<file path="config.mk">
export PLATFORM = ihp-sg13g2
export DESIGN_NAME = load_store_unit
export DESIGN_NICKNAME = d
export VERILOG_FILES = /design/src/rtl/fullsend_pkg.sv /design/src/rtl/lsu_align.sv /design/src/rtl/load_store_unit.sv
export SDC_FILE = /design/constraint.sdc
export NUM_CORES = 1
export LEC_CHECK = 0
export BUFFER_PORTS_ARGS = -buffer_cell sg13g2_buf_4
export CAP_MARGIN = 30
export CORE_AREA = 18 18 181 184
export CTS_CLUSTER_DIAMETER = 150
export DETAILED_ROUTE_END_ITERATION = 12
export DIE_AREA = 0 0 199 202
export PLACE_DENSITY = 0.79
export SLEW_MARGIN = 10
export SYNTH_ARGS = -nofsm -noshare
export SYNTH_HDL_FRONTEND = slang
export SYNTH_SLANG_ARGS = --single-unit
</file>
<file path="constraint.sdc">
create_clock -name clk -period 2.15 [get_ports clk]
set_clock_uncertainty 0.2 [all_clocks]
set_input_delay 0.1075 -clock clk [delete_from_list [all_inputs] [get_ports clk]]
set_output_delay 0.1075 -clock clk [all_outputs]
set_load 0.005 [all_outputs]
</file>
<file path="src/rtl/fullsend_pkg.sv">
// Shared definitions for the load/store unit.
//   lsu_state_t : sequencing FSM states
//   FUNCT3_*    : RV32 load/store size encodings
//   LSU_ERR_*   : response error codes
//   lsu_fault() : classifies a request as ok / illegal / misaligned / out of range
package fullsend_pkg;

  typedef enum logic [2:0] {
    S_IDLE    = 3'd0,
    S_RD      = 3'd1,
    S_RD_WAIT = 3'd2,
    S_WR      = 3'd3,
    S_RESP    = 3'd4
  } lsu_state_t;

  localparam logic [2:0] FUNCT3_B  = 3'b000;
  localparam logic [2:0] FUNCT3_H  = 3'b001;
  localparam logic [2:0] FUNCT3_W  = 3'b010;
  localparam logic [2:0] FUNCT3_BU = 3'b100;
  localparam logic [2:0] FUNCT3_HU = 3'b101;

  localparam logic [1:0] LSU_ERR_OK       = 2'b00;
  localparam logic [1:0] LSU_ERR_MISALIGN = 2'b01;
  localparam logic [1:0] LSU_ERR_RANGE    = 2'b10;
  localparam logic [1:0] LSU_ERR_ILLEGAL  = 2'b11;

  // Priority: illegal encoding first, then alignment, then range.
  // Stores have no unsigned variants, so any store with funct3[2] set is illegal.
  function automatic logic [1:0] lsu_fault(
    input logic        we,
    input logic [2:0]  funct3,
    input logic [31:0] addr,
    input int unsigned mem_words
  );
    logic illegal;
    logic misaligned;
    logic out_of_range;
    illegal      = (funct3 == 3'b011) || (funct3 == 3'b110) || (funct3 == 3'b111) ||
                   (we && funct3[2]);
    misaligned   = (((funct3 == FUNCT3_H) || (funct3 == FUNCT3_HU)) && addr[0]) ||
                   ((funct3 == FUNCT3_W) && (addr[1:0] != 2'b00));
    out_of_range = ({2'b00, addr[31:2]} >= mem_words);
    if (illegal)           return LSU_ERR_ILLEGAL;
    else if (misaligned)   return LSU_ERR_MISALIGN;
    else if (out_of_range) return LSU_ERR_RANGE;
    else                   return LSU_ERR_OK;
  endfunction

endpackage

</file>
<file path="src/rtl/lsu_align.sv">
// Combinational lane alignment for the load/store unit.
//   i_ext_word : word read from memory, source for load extraction
//   i_mrg_word : old memory word for sub-word store merging
//   i_wdata    : store data (low byte/half used for B/H)
//   i_lane     : byte address within the word
//   i_funct3   : access size / signedness
//   o_rdata    : sign/zero extended load data
//   o_merged   : i_mrg_word with the addressed byte/half/word replaced
module lsu_align
  import fullsend_pkg::*;
(
  input  logic [31:0] i_ext_word,
  input  logic [31:0] i_mrg_word,
  input  logic [31:0] i_wdata,
  input  logic [1:0]  i_lane,
  input  logic [2:0]  i_funct3,
  output logic [31:0] o_rdata,
  output logic [31:0] o_merged
);

  logic [7:0]  w_byte;
  logic [15:0] w_half;
  logic [31:0] w_wrep;
  logic [3:0]  w_byte_en;

  always_comb begin
    w_byte  = i_ext_word[8*i_lane +: 8];
    // Halfwords are aligned, so only lane 0 or lane 2 can be addressed.
    w_half  = i_lane[1] ? i_ext_word[31:16] : i_ext_word[15:0];
    o_rdata = '0;
    case (i_funct3)
      FUNCT3_B:  o_rdata = {{24{w_byte[7]}}, w_byte};
      FUNCT3_H:  o_rdata = {{16{w_half[15]}}, w_half};
      FUNCT3_W:  o_rdata = i_ext_word;
      FUNCT3_BU: o_rdata = {24'b0, w_byte};
      FUNCT3_HU: o_rdata = {16'b0, w_half};
      default:   o_rdata = '0;
    endcase
  end

  // Replicate the store data across all lanes so that each byte lane can
  // simply pick its own slice; the enable mask decides which lanes change.
  always_comb begin
    w_wrep    = '0;
    w_byte_en = 4'b0000;
    case (i_funct3)
      FUNCT3_B: begin
        w_wrep    = {4{i_wdata[7:0]}};
        w_byte_en = 4'b0001 << i_lane;
      end
      FUNCT3_H: begin
        w_wrep    = {2{i_wdata[15:0]}};
        w_byte_en = i_lane[1] ? 4'b1100 : 4'b0011;
      end
      FUNCT3_W: begin
        w_wrep    = i_wdata;
        w_byte_en = 4'b1111;
      end
      default: begin
        w_wrep    = '0;
        w_byte_en = 4'b0000;
      end
    endcase
  end

  genvar gi;
  generate
    for (gi = 0; gi < 4; gi++) begin : g_lane
      assign o_merged[8*gi +: 8] = w_byte_en[gi] ? w_wrep[8*gi +: 8] : i_mrg_word[8*gi +: 8];
    end
  endgenerate

endmodule

</file>
<file path="src/rtl/load_store_unit.sv">
// Load/store unit: accepts one RV32 load/store per handshake from the core,
// sequences the memory accesses (read-modify-write for sub-word stores),
// and returns exactly one response per request.
//   clk, reset                 : clock, asynchronous active-low reset
//   req_valid/req_ready        : request handshake (ready only when idle)
//   req_we/funct3/addr/wdata   : request fields
//   resp_valid/resp_ready      : response handshake, response held until taken
//   resp_rdata/resp_err        : extended load data / error code
//   mem_address/in/en/r_w/out  : word-addressed memory port
module load_store_unit
  import fullsend_pkg::*;
#(
  parameter int unsigned MEM_WORDS  = 10240,
  parameter int unsigned MEM_RD_LAT = 1
) (
  input  logic        clk,
  input  logic        reset,
  input  logic        req_valid,
  output logic        req_ready,
  input  logic        req_we,
  input  logic [2:0]  req_funct3,
  input  logic [31:0] req_addr,
  input  logic [31:0] req_wdata,
  output logic        resp_valid,
  input  logic        resp_ready,
  output logic [31:0] resp_rdata,
  output logic [1:0]  resp_err,
  output logic [31:0] mem_address,
  output logic [31:0] mem_in,
  output logic        mem_en,
  output logic        mem_r_w,
  input  logic [31:0] mem_out
);

  localparam int unsigned CNT_W = (MEM_RD_LAT > 1) ? $clog2(MEM_RD_LAT) : 1;
  localparam logic [CNT_W-1:0] WAIT_INIT = CNT_W'(MEM_RD_LAT - 1);

  lsu_state_t       r_state;
  lsu_state_t       w_state_next;
  logic             r_we;
  logic [2:0]       r_funct3;
  logic [31:0]      r_addr;
  logic [31:0]      r_wdata;
  logic [1:0]       r_err;
  logic [31:0]      r_rdata;
  logic [31:0]      r_word;
  logic [CNT_W-1:0] r_wait_cnt;

  logic [1:0]  w_fault;
  logic        w_accept;
  logic        w_wait_done;
  logic [31:0] w_ext;
  logic [31:0] w_merged;

  assign w_fault     = lsu_fault(req_we, req_funct3, req_addr, MEM_WORDS);
  assign w_accept    = req_valid && (r_state == S_IDLE);
  assign w_wait_done = (r_wait_cnt == '0);

  assign mem_address = {2'b00, r_addr[31:2]};
  assign resp_rdata  = (r_state == S_RESP) ? r_rdata : 32'h0;
  assign resp_err    = (r_state == S_RESP) ? r_err : LSU_ERR_OK;

  lsu_align u_align (
    .i_ext_word (mem_out),
    .i_mrg_word (r_word),
    .i_wdata    (r_wdata),
    .i_lane     (r_addr[1:0]),
    .i_funct3   (r_funct3),
    .o_rdata    (w_ext),
    .o_merged   (w_merged)
  );

  always_ff @(posedge clk or negedge reset) begin
    if (!reset) r_state <= S_IDLE;
    else        r_state <= w_state_next;
  end

  always_comb begin
    w_state_next = r_state;
    req_ready    = 1'b0;
    resp_valid   = 1'b0;
    mem_en       = 1'b0;
    mem_r_w      = 1'b0;
    mem_in       = 32'h0;
    case (r_state)
      S_IDLE: begin
        req_ready = 1'b1;
        if (req_valid) begin
          if (w_fault != LSU_ERR_OK)                   w_state_next = S_RESP;
          else if (req_we && req_funct3 == FUNCT3_W)   w_state_next = S_WR;
          else                                         w_state_next = S_RD;
        end
      end
      S_RD: begin
        mem_en       = 1'b1;
        w_state_next = S_RD_WAIT;
      end
      S_RD_WAIT: begin
        // Read data is valid in the last wait cycle and captured on its edge.
        if (w_wait_done) w_state_next = r_we ? S_WR : S_RESP;
      end
      S_WR: begin
        mem_en       = 1'b1;
        mem_r_w      = 1'b1;
        mem_in       = w_merged;
        w_state_next = S_RESP;
      end
      S_RESP: begin
        resp_valid = 1'b1;
        if (resp_ready) w_state_next = S_IDLE;
      end
      default: w_state_next = S_IDLE;
    endcase
  end

  always_ff @(posedge clk or negedge reset) begin
    if (!reset) begin
      r_we       <= 1'b0;
      r_funct3   <= 3'b000;
      r_addr     <= 32'h0;
      r_wdata    <= 32'h0;
      r_err      <= LSU_ERR_OK;
      r_rdata    <= 32'h0;
      r_word     <= 32'h0;
      r_wait_cnt <= '0;
    end else begin
      if (w_accept) begin
        r_we     <= req_we;
        r_funct3 <= req_funct3;
        r_addr   <= req_addr;
        r_wdata  <= req_wdata;
        r_err    <= w_fault;
        r_rdata  <= 32'h0;
      end
      if (r_state == S_RD) r_wait_cnt <= WAIT_INIT;
      if (r_state == S_RD_WAIT) begin
        if (!w_wait_done) r_wait_cnt <= r_wait_cnt - 1'b1;
        else if (r_we)    r_word     <= mem_out;
        else              r_rdata    <= w_ext;
      end
    end
  end

endmodule

</file>
==> impl_metrics.toml, run 1 <==
[run_status]
outcome = "finished with violations"
failed_checks = "fanout limit"

[logic_synthesis]
syn_inst = 685
synth_most_common_cell = "dfrbpq_1"
synth_common_cells = "dfrbpq_1, mux2_1, nand2_1"
ys_ff_latch = 138
syn-cell-area_sq_um = 13200
synthTopCellsByArea = "dfrbpq_1, mux2_1, buf_8"
yosysTopAreaCell = "dfrbpq_1"
yosysSeqAreaShare_pct = 51.1
post_synth_and_or_nand_nor_area_fraction_pct = 14.0
synthFlopType = "dfrbpq_1"
ys_types = 35
synth_mux_area_share_pct = 16.4
yosysWarnings = 1
synth_xor_xnor_area_share_pct = 0.110
synth_compound_area_share_pct = 9.34
yosysTopAreaCellShare_pct = 51.1
syn_avg_cell_area_sq_um = 19.3
synth_comb_area_leader = "multiplexers"

[floorplanning]
core_sq_um = 26400
start_util_pct = 50.0
dieHeight_um = 202
rows = 43
die_w_um = 199
die_area_sq_um = 40200
io_pins = 206
tapCellCount = 0

[layout]
fin_nets = 1152
design_area_sq_um = 19000
layout-drive-gt1-share_pct = 26.0
fin_cells = 1056
antennaDiodeCount = 0
nFillCells = 1018
utilization_pct = 71.8
area_growth_pct = 43.6

[cts]
cts_max_level = 5
path_clk_slew_ps = 20
cts_inserted_buffers = 49
postCtsSetupBuffers = 0
clkSinkCount = 138
clockRootBuffer = "buf_8"
cts_tree = "built"
clockBufferDepth = 3
clk_latency_ps = 370

[grt]
grt_use_total_pct = 11.3
grt_start_max_net_pins = 17
grt_pass1_vias = 6816
antenna_found_initial = 0
grt_pass1_wl_mm = 51.6
grt.overflow.total = 0

[worst_setup_path]
path_cells = "nor2b_2, and2_1, buf_1, buf_2, a21oi_1, and2_1, nor3_1, buf_4"
start_kind = "flip-flop"
crit_top_cell = "and2_1"
crit_arrival_ps = 1660
critical-path-top-delay-family = "simple AND/OR/NAND/NOR gates"
cp-end-kind = "output port"
cp_max_fo = 8
slowest_stage = "dfrbpq_1"
cp_num_buf_inv = 3
slowest_delay_ps = 230
crit_required_ps = 1840
criticalPathCategory = "reg -> out"

[timing]
rsz0062_at_grt = "no"
slew_headroom_pct = 85.7
post-route-period-util_pct = 91.7
timing.hold.ws_ps = 86.6
setup-violations-final = 0
min_period_ps = 1970
setup_tns_ps = 0
clock.fmax_ghz = 0.507
drv_fanout = 1
timing.final.max_slew_violations = 0
setup_slack_ps = 179
tightest_slew_ps = 360
final-hold-violation-count = 0

[power_and_ir_drop]
power.total_mw = 8.47
pwr-share-comb_pct = 15.5
power_leakage_nw = 683
power_switching_mw = 1.69
powerDensity_nw_per_um2 = 446
clock_power_share_pct = 37.4
power.internal_mw = 6.78
p_sw_share_pct = 20.0
seq_power_share_pct = 47.1
vdd_drop_max_mv = 6.19

[place]
placed_cell_area_sq_um = 15800
pre_cts_ws_ps = 493
gp_congestion = 0.607
dp.cells = 894
dp_hpwl_mm = 25.0
port_buffers = 203

[route]
ant_nets = 0
via_per_inst = 6.15
num_vias = 6493
wl_per_cell_um = 32.5
wirelength_mm = 34.3
drt-initial-drc-count = 435
drc = 0
drtPass1Iterations = 5

[run]
cap_violations = 0

[hold_path]
hold_path_class = "reg -> reg"
layout by cell type, fill, tap and decap left out, types with 2 or more instances in the layout:
cell type / count
buf_2: 4
o21ai_1: 15
nand3_1: 21
buf_8: 33
nor2b_1: 4
nor4_1: 5
inv_4: 2
tielo: 2
nand2b_1: 14
or2_1: 11
buf_4: 206
and2_1: 46
buf_16: 16
a21o_1: 3
nor2_2: 3
dlygate4sd3_1: 103
mux2_1: 104
nor2b_2: 3
nor3_1: 17
buf_1: 84
nor2_1: 22
inv_1: 17
nand2_1: 68
a21oi_2: 5
a221oi_1: 8
dfrbpq_1: 138
mux4_1: 7
a21oi_1: 46
a22oi_1: 42
sequential cells by signal, summed over array words and instances, names as in the netlist:
| register | count |
|---|---|
| r_addr | 32 |
| r_err | 2 |
| r_funct3 | 3 |
| r_rdata | 32 |
| r_state | 3 |
| r_wait_cnt | 1 |
| r_wdata | 32 |
| r_we | 1 |
| r_word | 32 |
power by group through the flow:
stage | registers [mW] | clock network [mW] | logic [mW]
2_1_floorplan | 3.93 | 0 | 0.899
3_3_place_gp | 4.01 | 0 | 1.14
3_5_place_dp | 4.01 | 0 | 1.16
4_1_cts | 3.98 | 3.16 | 1.28
5_1_grt | 4.01 | 3.30 | 1.42
6_report | 3.99 | 3.17 | 1.32
metal layers:
layer | GRT usage (%) | wire length [um] | vias to the layer above
Metal2 | 28.8 | 18100 | 3040
Metal1 | - | - | 3225
Metal3 | 17.0 | 14600 | 219
Metal4 | 0.645 | 1550 | 9
Metal5 | 0 | 27 | -
worst paths after layout:
| kind | cells past startpoint | to | start | slack [ps] |
|---|---|---|---|---|
| min in group asynchronous | 2 | r_state[0] | reset | 140 |
| max reg2reg | 7 | r_rdata[4] | r_funct3[1] | 480 |
| max | 8 | mem_in[26] | r_funct3[1] | 180 |
| min reg2reg | 2 | r_wait_cnt | r_wait_cnt | 90 |
| max in group asynchronous | 5 | r_rdata[28] | reset | 960 |
| min | 2 | r_wait_cnt | r_wait_cnt | 90 |
repair_timing:
item,CTS,global route
gates resized for setup,0,1
hold endpoints to repair,148,0
hold buffers,103,0
endpoints found under the setup margin,0,7
tightest hold or removal path, cell delays in order (launching register included):
cell and delay [ps]:
dfrbpq_1 190, o21ai_1 40, inv_1 30
layout make-up:
class	instances	area, sq um	share of cell area [%]
sequential	138	6760	35.6
timing repair buffer	397	5320	28.0
multi-input combinational	450	5280	27.8
clock buffer	49	1500	7.92
inverter	10	67.1	0.353
clock inverter	10	54.4	0.286
tie	2	14.5	0.0764
cell families (layout without fill, tap and decap cells):
family,after synthesis,count (layout)
xor+xnor,1,1
buf+inv,96,466
compound gates,119,119
mux,112,112
other cells,1,2
flops,138,138
simple gates,218,218
Power figures use the tool's default switching activity.
==> run 2: changes to the inputs <==
- CTS_BUF_LIST: default -> sg13g2_buf_2
==> impl_metrics.toml, run 2 (same netlist as run 1, synthesis figures left out) <==
[timing]
tightest_slew_ps = 359
rsz0062_at_grt = "no"
timing.final.max_slew_violations = 0
final-hold-violation-count = 0
slew_headroom_pct = 85.7
setup_tns_ps = 0
clock.fmax_ghz = 0.510
setup_slack_ps = 191
min_period_ps = 1960
post-route-period-util_pct = 91.1
setup-violations-final = 0
drv_fanout = 1

[run_status]
outcome = "finished with violations"
failed_checks = "fanout limit"

[worst_setup_path]
cp_max_fo = 8
start_kind = "flip-flop"
critical-path-top-delay-family = "simple AND/OR/NAND/NOR gates"
crit_top_cell = "buf_2"
cp_num_buf_inv = 3
slowest_stage = "dfrbpq_2"
slowest_delay_ps = 230
crit_required_ps = 1840
crit_arrival_ps = 1650
criticalPathCategory = "reg -> out"
cp-end-kind = "output port"
path_cells = "nor2b_2, and2_2, buf_2, buf_2, a21oi_1, and2_1, nor3_1, buf_4"

[grt]
grt.overflow.total = 0
grt_use_total_pct = 11.1
grt_start_max_net_pins = 17
antenna_found_initial = 0
grt_pass1_vias = 6769
grt_pass1_wl_mm = 50.8

[floorplanning]
start_util_pct = 50.0
io_pins = 206
tapCellCount = 0
rows = 43
core_sq_um = 26400
die_w_um = 199
dieHeight_um = 202
die_area_sq_um = 40200

[route]
ant_nets = 0
drtPass1Iterations = 5
drt-initial-drc-count = 540
drc = 0
metal4_length_mm = 1.54
metal2_length_mm = 19.0
wirelength_mm = 35.4
metal3WireLength_mm = 14.8
num_vias = 6695
via_per_inst = 6.17
wl_per_cell_um = 32.6

[layout]
nFillCells = 1103
multiInputGateArea_sq_um = 5290
fin_nets = 1181
regArea_sq_um = 6760
layout_common_cells = "buf_4, dfrbpq_1, dlygate4sd3_1"
antennaDiodeCount = 0
utilization_pct = 69.6
fin_cells = 1085
layout-drive-gt1-share_pct = 26.2
final_common_cell = "buf_4"
design_area_sq_um = 18400
area_growth_pct = 39.1

[power_and_ir_drop]
power.internal_mw = 5.03
pwr-share-comb_pct = 21.2
clock_power_share_pct = 17.6
seq_power_share_pct = 61.3
powerDensity_nw_per_um2 = 352
p_sw_share_pct = 22.2
power_switching_mw = 1.44
power_leakage_nw = 688
vdd_drop_max_mv = 4.35

[place]
placed_cell_area_sq_um = 15800
gp_congestion = 0.607
pre_cts_ws_ps = 493
port_buffers = 203
dp_hpwl_mm = 25.0
dp.cells = 894

[cts]
path_clk_slew_ps = 60
clockRootBuffer = "buf_2"
cts_inserted_buffers = 49
clkSinkCount = 138
cts_max_level = 5
clockBufferDepth = 3
cts_tree = "built"
clk_latency_ps = 420

[hold_path]
hold_path_class = "in -> reg"

[run]
cap_violations = 0
run 2: changes by cell type in the layout (fill, tap and decap cells not counted), moves of 2 or more:
cell           before  now
buf_16             16    0
buf_2               4   57
dlygate4sd3_1     103  129
nor2b_1             4    2
nor2b_2             3    5
buf_8              33    0
run 2: stage by stage:
| stage | hold slack, ps | total power, mW |
|---|---|---|
| finish | 59.2 | 6.47 |
| floorplan | 4.51 | 4.83 |
| CTS | 32.2 | 6.33 |
| detailed placement | 86.2 | 5.16 |
| global placement | 79.2 | 5.14 |
| global route | -8.23 | 6.71 |
run 2: final cells by class:
class	count	area share [%]
Sequential cell	138	36.7
Timing Repair Buffer	426	31.4
Multi-Input combinational cell	450	28.8
Clock buffer	49	2.41
Inverter	10	0.365
Clock inverter	10	0.296
Tie cell	2	0.0788
run 2: worst register-to-register path, delay by kind of cell, from the launching register on:
kind                   cells  stage delay [ps]
multiplexers               1              170
AND/OR/NAND/NOR            2              400
buffers and inverters      4              570
flip-flops                 1              200
run 2: what timing repair did:
item / in CTS / in global routing
setup buffers: 0 / 3
hold endpoints to repair: 153 / 27
setup endpoints to repair: 0 / 25
hold buffers: 103 / 26
gates resized for setup: 0 / 9
run 2: worst paths after layout:
path	cells past startpoint	to	start	slack (ps)
setup / recovery	8	mem_in[25]	r_funct3[1]	190
hold / removal	3	r_wdata[2]	req_wdata[2]	60
max in group asynchronous	5	r_rdata[27]	reset	1010
hold reg to reg	2	r_wait_cnt	r_wait_cnt	90
min in group asynchronous	2	r_state[0]	reset	80
setup reg to reg	7	r_wdata[10]	r_state[0]	490
run 2: power groups by stage:
stage / clock [mW] / sequential [mW] / combinational, mW
2_1_floorplan: 0 / 3.93 / 0.899
3_3_place_gp: 0 / 4.01 / 1.14
3_5_place_dp: 0 / 4.01 / 1.16
4_1_cts: 1.10 / 3.96 / 1.28
5_1_grt: 1.25 / 3.98 / 1.47
6_report: 1.14 / 3.96 / 1.37
run 2: metal layers:
metal,vias up,GRT usage [%]
Metal5,-,0
Metal4,2,0.419
Metal2,3181,28.3
Metal1,3263,-
Metal3,249,16.9
==> run 3: changes to the inputs <==
- CORE_AREA: 18 18 181 184 -> 18 18 187 190
- DIE_AREA: 0 0 199 202 -> 0 0 205 208
- PLACE_DENSITY: 0.79 -> 0.78
- SYNTH_HIERARCHICAL: default -> 1
==> impl_metrics.toml, run 3 <==
[place]
dp.cells = 966
port_buffers = 203
gp_congestion = 0.601
dp_hpwl_mm = 26.4

[worst_setup_path]
r2r_slack_ps = 460
reg2reg_depth = 5
crit_arrival_ps = 1670
cp_num_buf_inv = 4
start_kind = "flip-flop"
cp-end-kind = "output port"
criticalPathCategory = "reg -> out"
rr_startpoint = "r_state[2]"
r2r_end = "r_addr[27]"
startpoint = "r_funct3[0]"
crit_top_cell = "buf_1"
critical-path-top-delay-family = "buffers and inverters"
path_cells = "buf_2, buf_1, buf_1, nand2b_1, a21oi_1, a21o_1, mux2_1, and2_1, buf_4"
crit_required_ps = 1840
slowest_delay_ps = 220
slowest_stage = "dfrbpq_2"
cp_max_fo = 8

[power_and_ir_drop]
power_leakage_nw = 748
power.total_mw = 6.79
powerDensity_nw_per_um2 = 340
vdd_drop_max_mv = 3.82

[grt]
grt_pass1_vias = 7081
grt_start_max_net_pins = 17
grt_pass1_wl_mm = 53.3
antenna_found_initial = 0
grt.overflow.total = 0
grt_use_total_pct = 11.3

[timing]
timing.final.max_slew_violations = 0
setup-violations-final = 0
post-route-period-util_pct = 92.1
drv_fanout = 1
min_period_ps = 1980
final-hold-violation-count = 0
clock.fmax_ghz = 0.505
tightest_slew_ps = 352
slew_headroom_pct = 86.0

[cts]
clockRootBuffer = "buf_2"
clkSinkCount = 138
clockBufferDepth = 3
cts_inserted_buffers = 49
clk_latency_ps = 430
cts_tree = "built"
path_clk_slew_ps = 70
cts_max_level = 5

[route]
drc = 0
wirelength_mm = 38.3
ant_nets = 0
wl_per_cell_um = 32.0
via_per_inst = 6.01
drt-initial-drc-count = 518
num_vias = 7180
drtPass1Iterations = 5

[layout]
layout_common_cells = "buf_4, dlygate4sd3_1, mux2_1"
fin_cells = 1195
fin_nets = 1291
final_common_cell = "buf_4"
nFillCells = 1215
area_growth_pct = 39.1
layout-drive-gt1-share_pct = 23.6
antennaDiodeCount = 0

[run_status]
outcome = "finished with violations"
failed_checks = "fanout limit"

[logic_synthesis]
ys_types = 31
syn_inst = 758
yosysWarnings = 4
synth_common_cells = "mux2_1, dfrbpq_1, and2_1"
syn-cell-area_sq_um = 14300
yosysTopAreaCellShare_pct = 47.1
synth_most_common_cell = "mux2_1"
syn_avg_cell_area_sq_um = 18.9
synthFlopType = "dfrbpq_1"
yosysTopAreaCell = "dfrbpq_1"
yosysSeqAreaShare_pct = 47.1
synthTopCellsByArea = "dfrbpq_1, mux2_1, and2_1"
ys_ff_latch = 138

[hold_path]
hold_path_class = "in -> reg"
min-delay-start = "req_addr[13]"
holdPathEnd = "r_addr[13]"
holdPathStages = 3

[floorplanning]
io_pins = 206
rows = 45
start_util_pct = 50.1
die_area_sq_um = 42600
dieHeight_um = 208
tapCellCount = 0
core_sq_um = 28700
die_w_um = 205

[run]
cap_violations = 0
-- run 3: final cells by class --
class	count	area, sq um	share of cell area [%]
flip-flops and latches	138	6760	33.9
multi-input cells	479	5970	29.9
repair buffers	470	6440	32.3
clock inverters	10	54.4	0.273
inverters	47	256	1.28
tie cells	2	14.5	0.0728
clock buffers	49	445	2.23
-- run 3: cells by family (layout without fill, tap and decap cells) --
family,after synthesis,after routing,share of synthesized area [%]
and+or+nand+nor,205,205,13.2
muxes,159,159,20.1
buffers and inverters,140,576,11.4
DFF,138,138,47.1
AOI/OAI and AO/OA,114,114,8.02
other,1,2,0.0506
xor gates and xnor gates,1,1,0.101
-- run 3: worst max-delay path by stage --
stage | end | slack (ps) | cells after the start
finish | mem_in[12] | 170 | 9
global route | mem_in[12] | -20 | 9
CTS | resp_rdata[0] | 50 | 6
detailed placement | mem_in[16] | 390 | 6
global placement | mem_in[20] | 480 | 6
floorplan | r_rdata[21] | 860 | 9
-- run 3: per-stage QoR --
step	setup TNS, ps	hold slack [ps]	cell area [sq um]	setup slack, ps	utilization (%)
2_1_floorplan	0	4.51	14400	856	-
3_3_place_gp	0	75.0	16600	475	58.1
3_5_place_dp	0	80.0	16600	386	58.1
4_1_cts	0	13.9	19000	54.7	66.3
5_1_grt	-24.9	-15.9	19900	-17.5	69.6
6_report	0	39.8	19900	171	69.6
-- run 3: timing repair --
action / CTS / global route
cloned: 0 / 0
hold endpoints to repair: 159 / 53
hold buffers: 114 / 53
gates resized for setup: 2 / 11
endpoints found under the setup margin: 8 / 48
setup buffers: 0 / 3
pin swaps: 0 / 1
-- run 3: report_power, final --
part / switching [mW] / internal (mW)
Clock: 0.668 / 0.462
Sequential: 0.158 / 3.80
Combinational: 0.701 / 0.995
-- run 3: routing by layer --
layer | vias up | wire (um) | track usage [%]
Metal2 | 3385 | 20700 | 30.0
Metal5 | - | 44 | 0
Metal4 | 3 | 2120 | 0.181
Metal3 | 269 | 15400 | 16.6
Metal1 | 3523 | - | -
-- run 3: worst reg2reg max path: stages (launching register included) --
cell and delay, ps:
dfrbpq_1 260, nor3_2 180, nand2_2 200, buf_1 190
mux2_1 160, dlygate4sd3_1 390
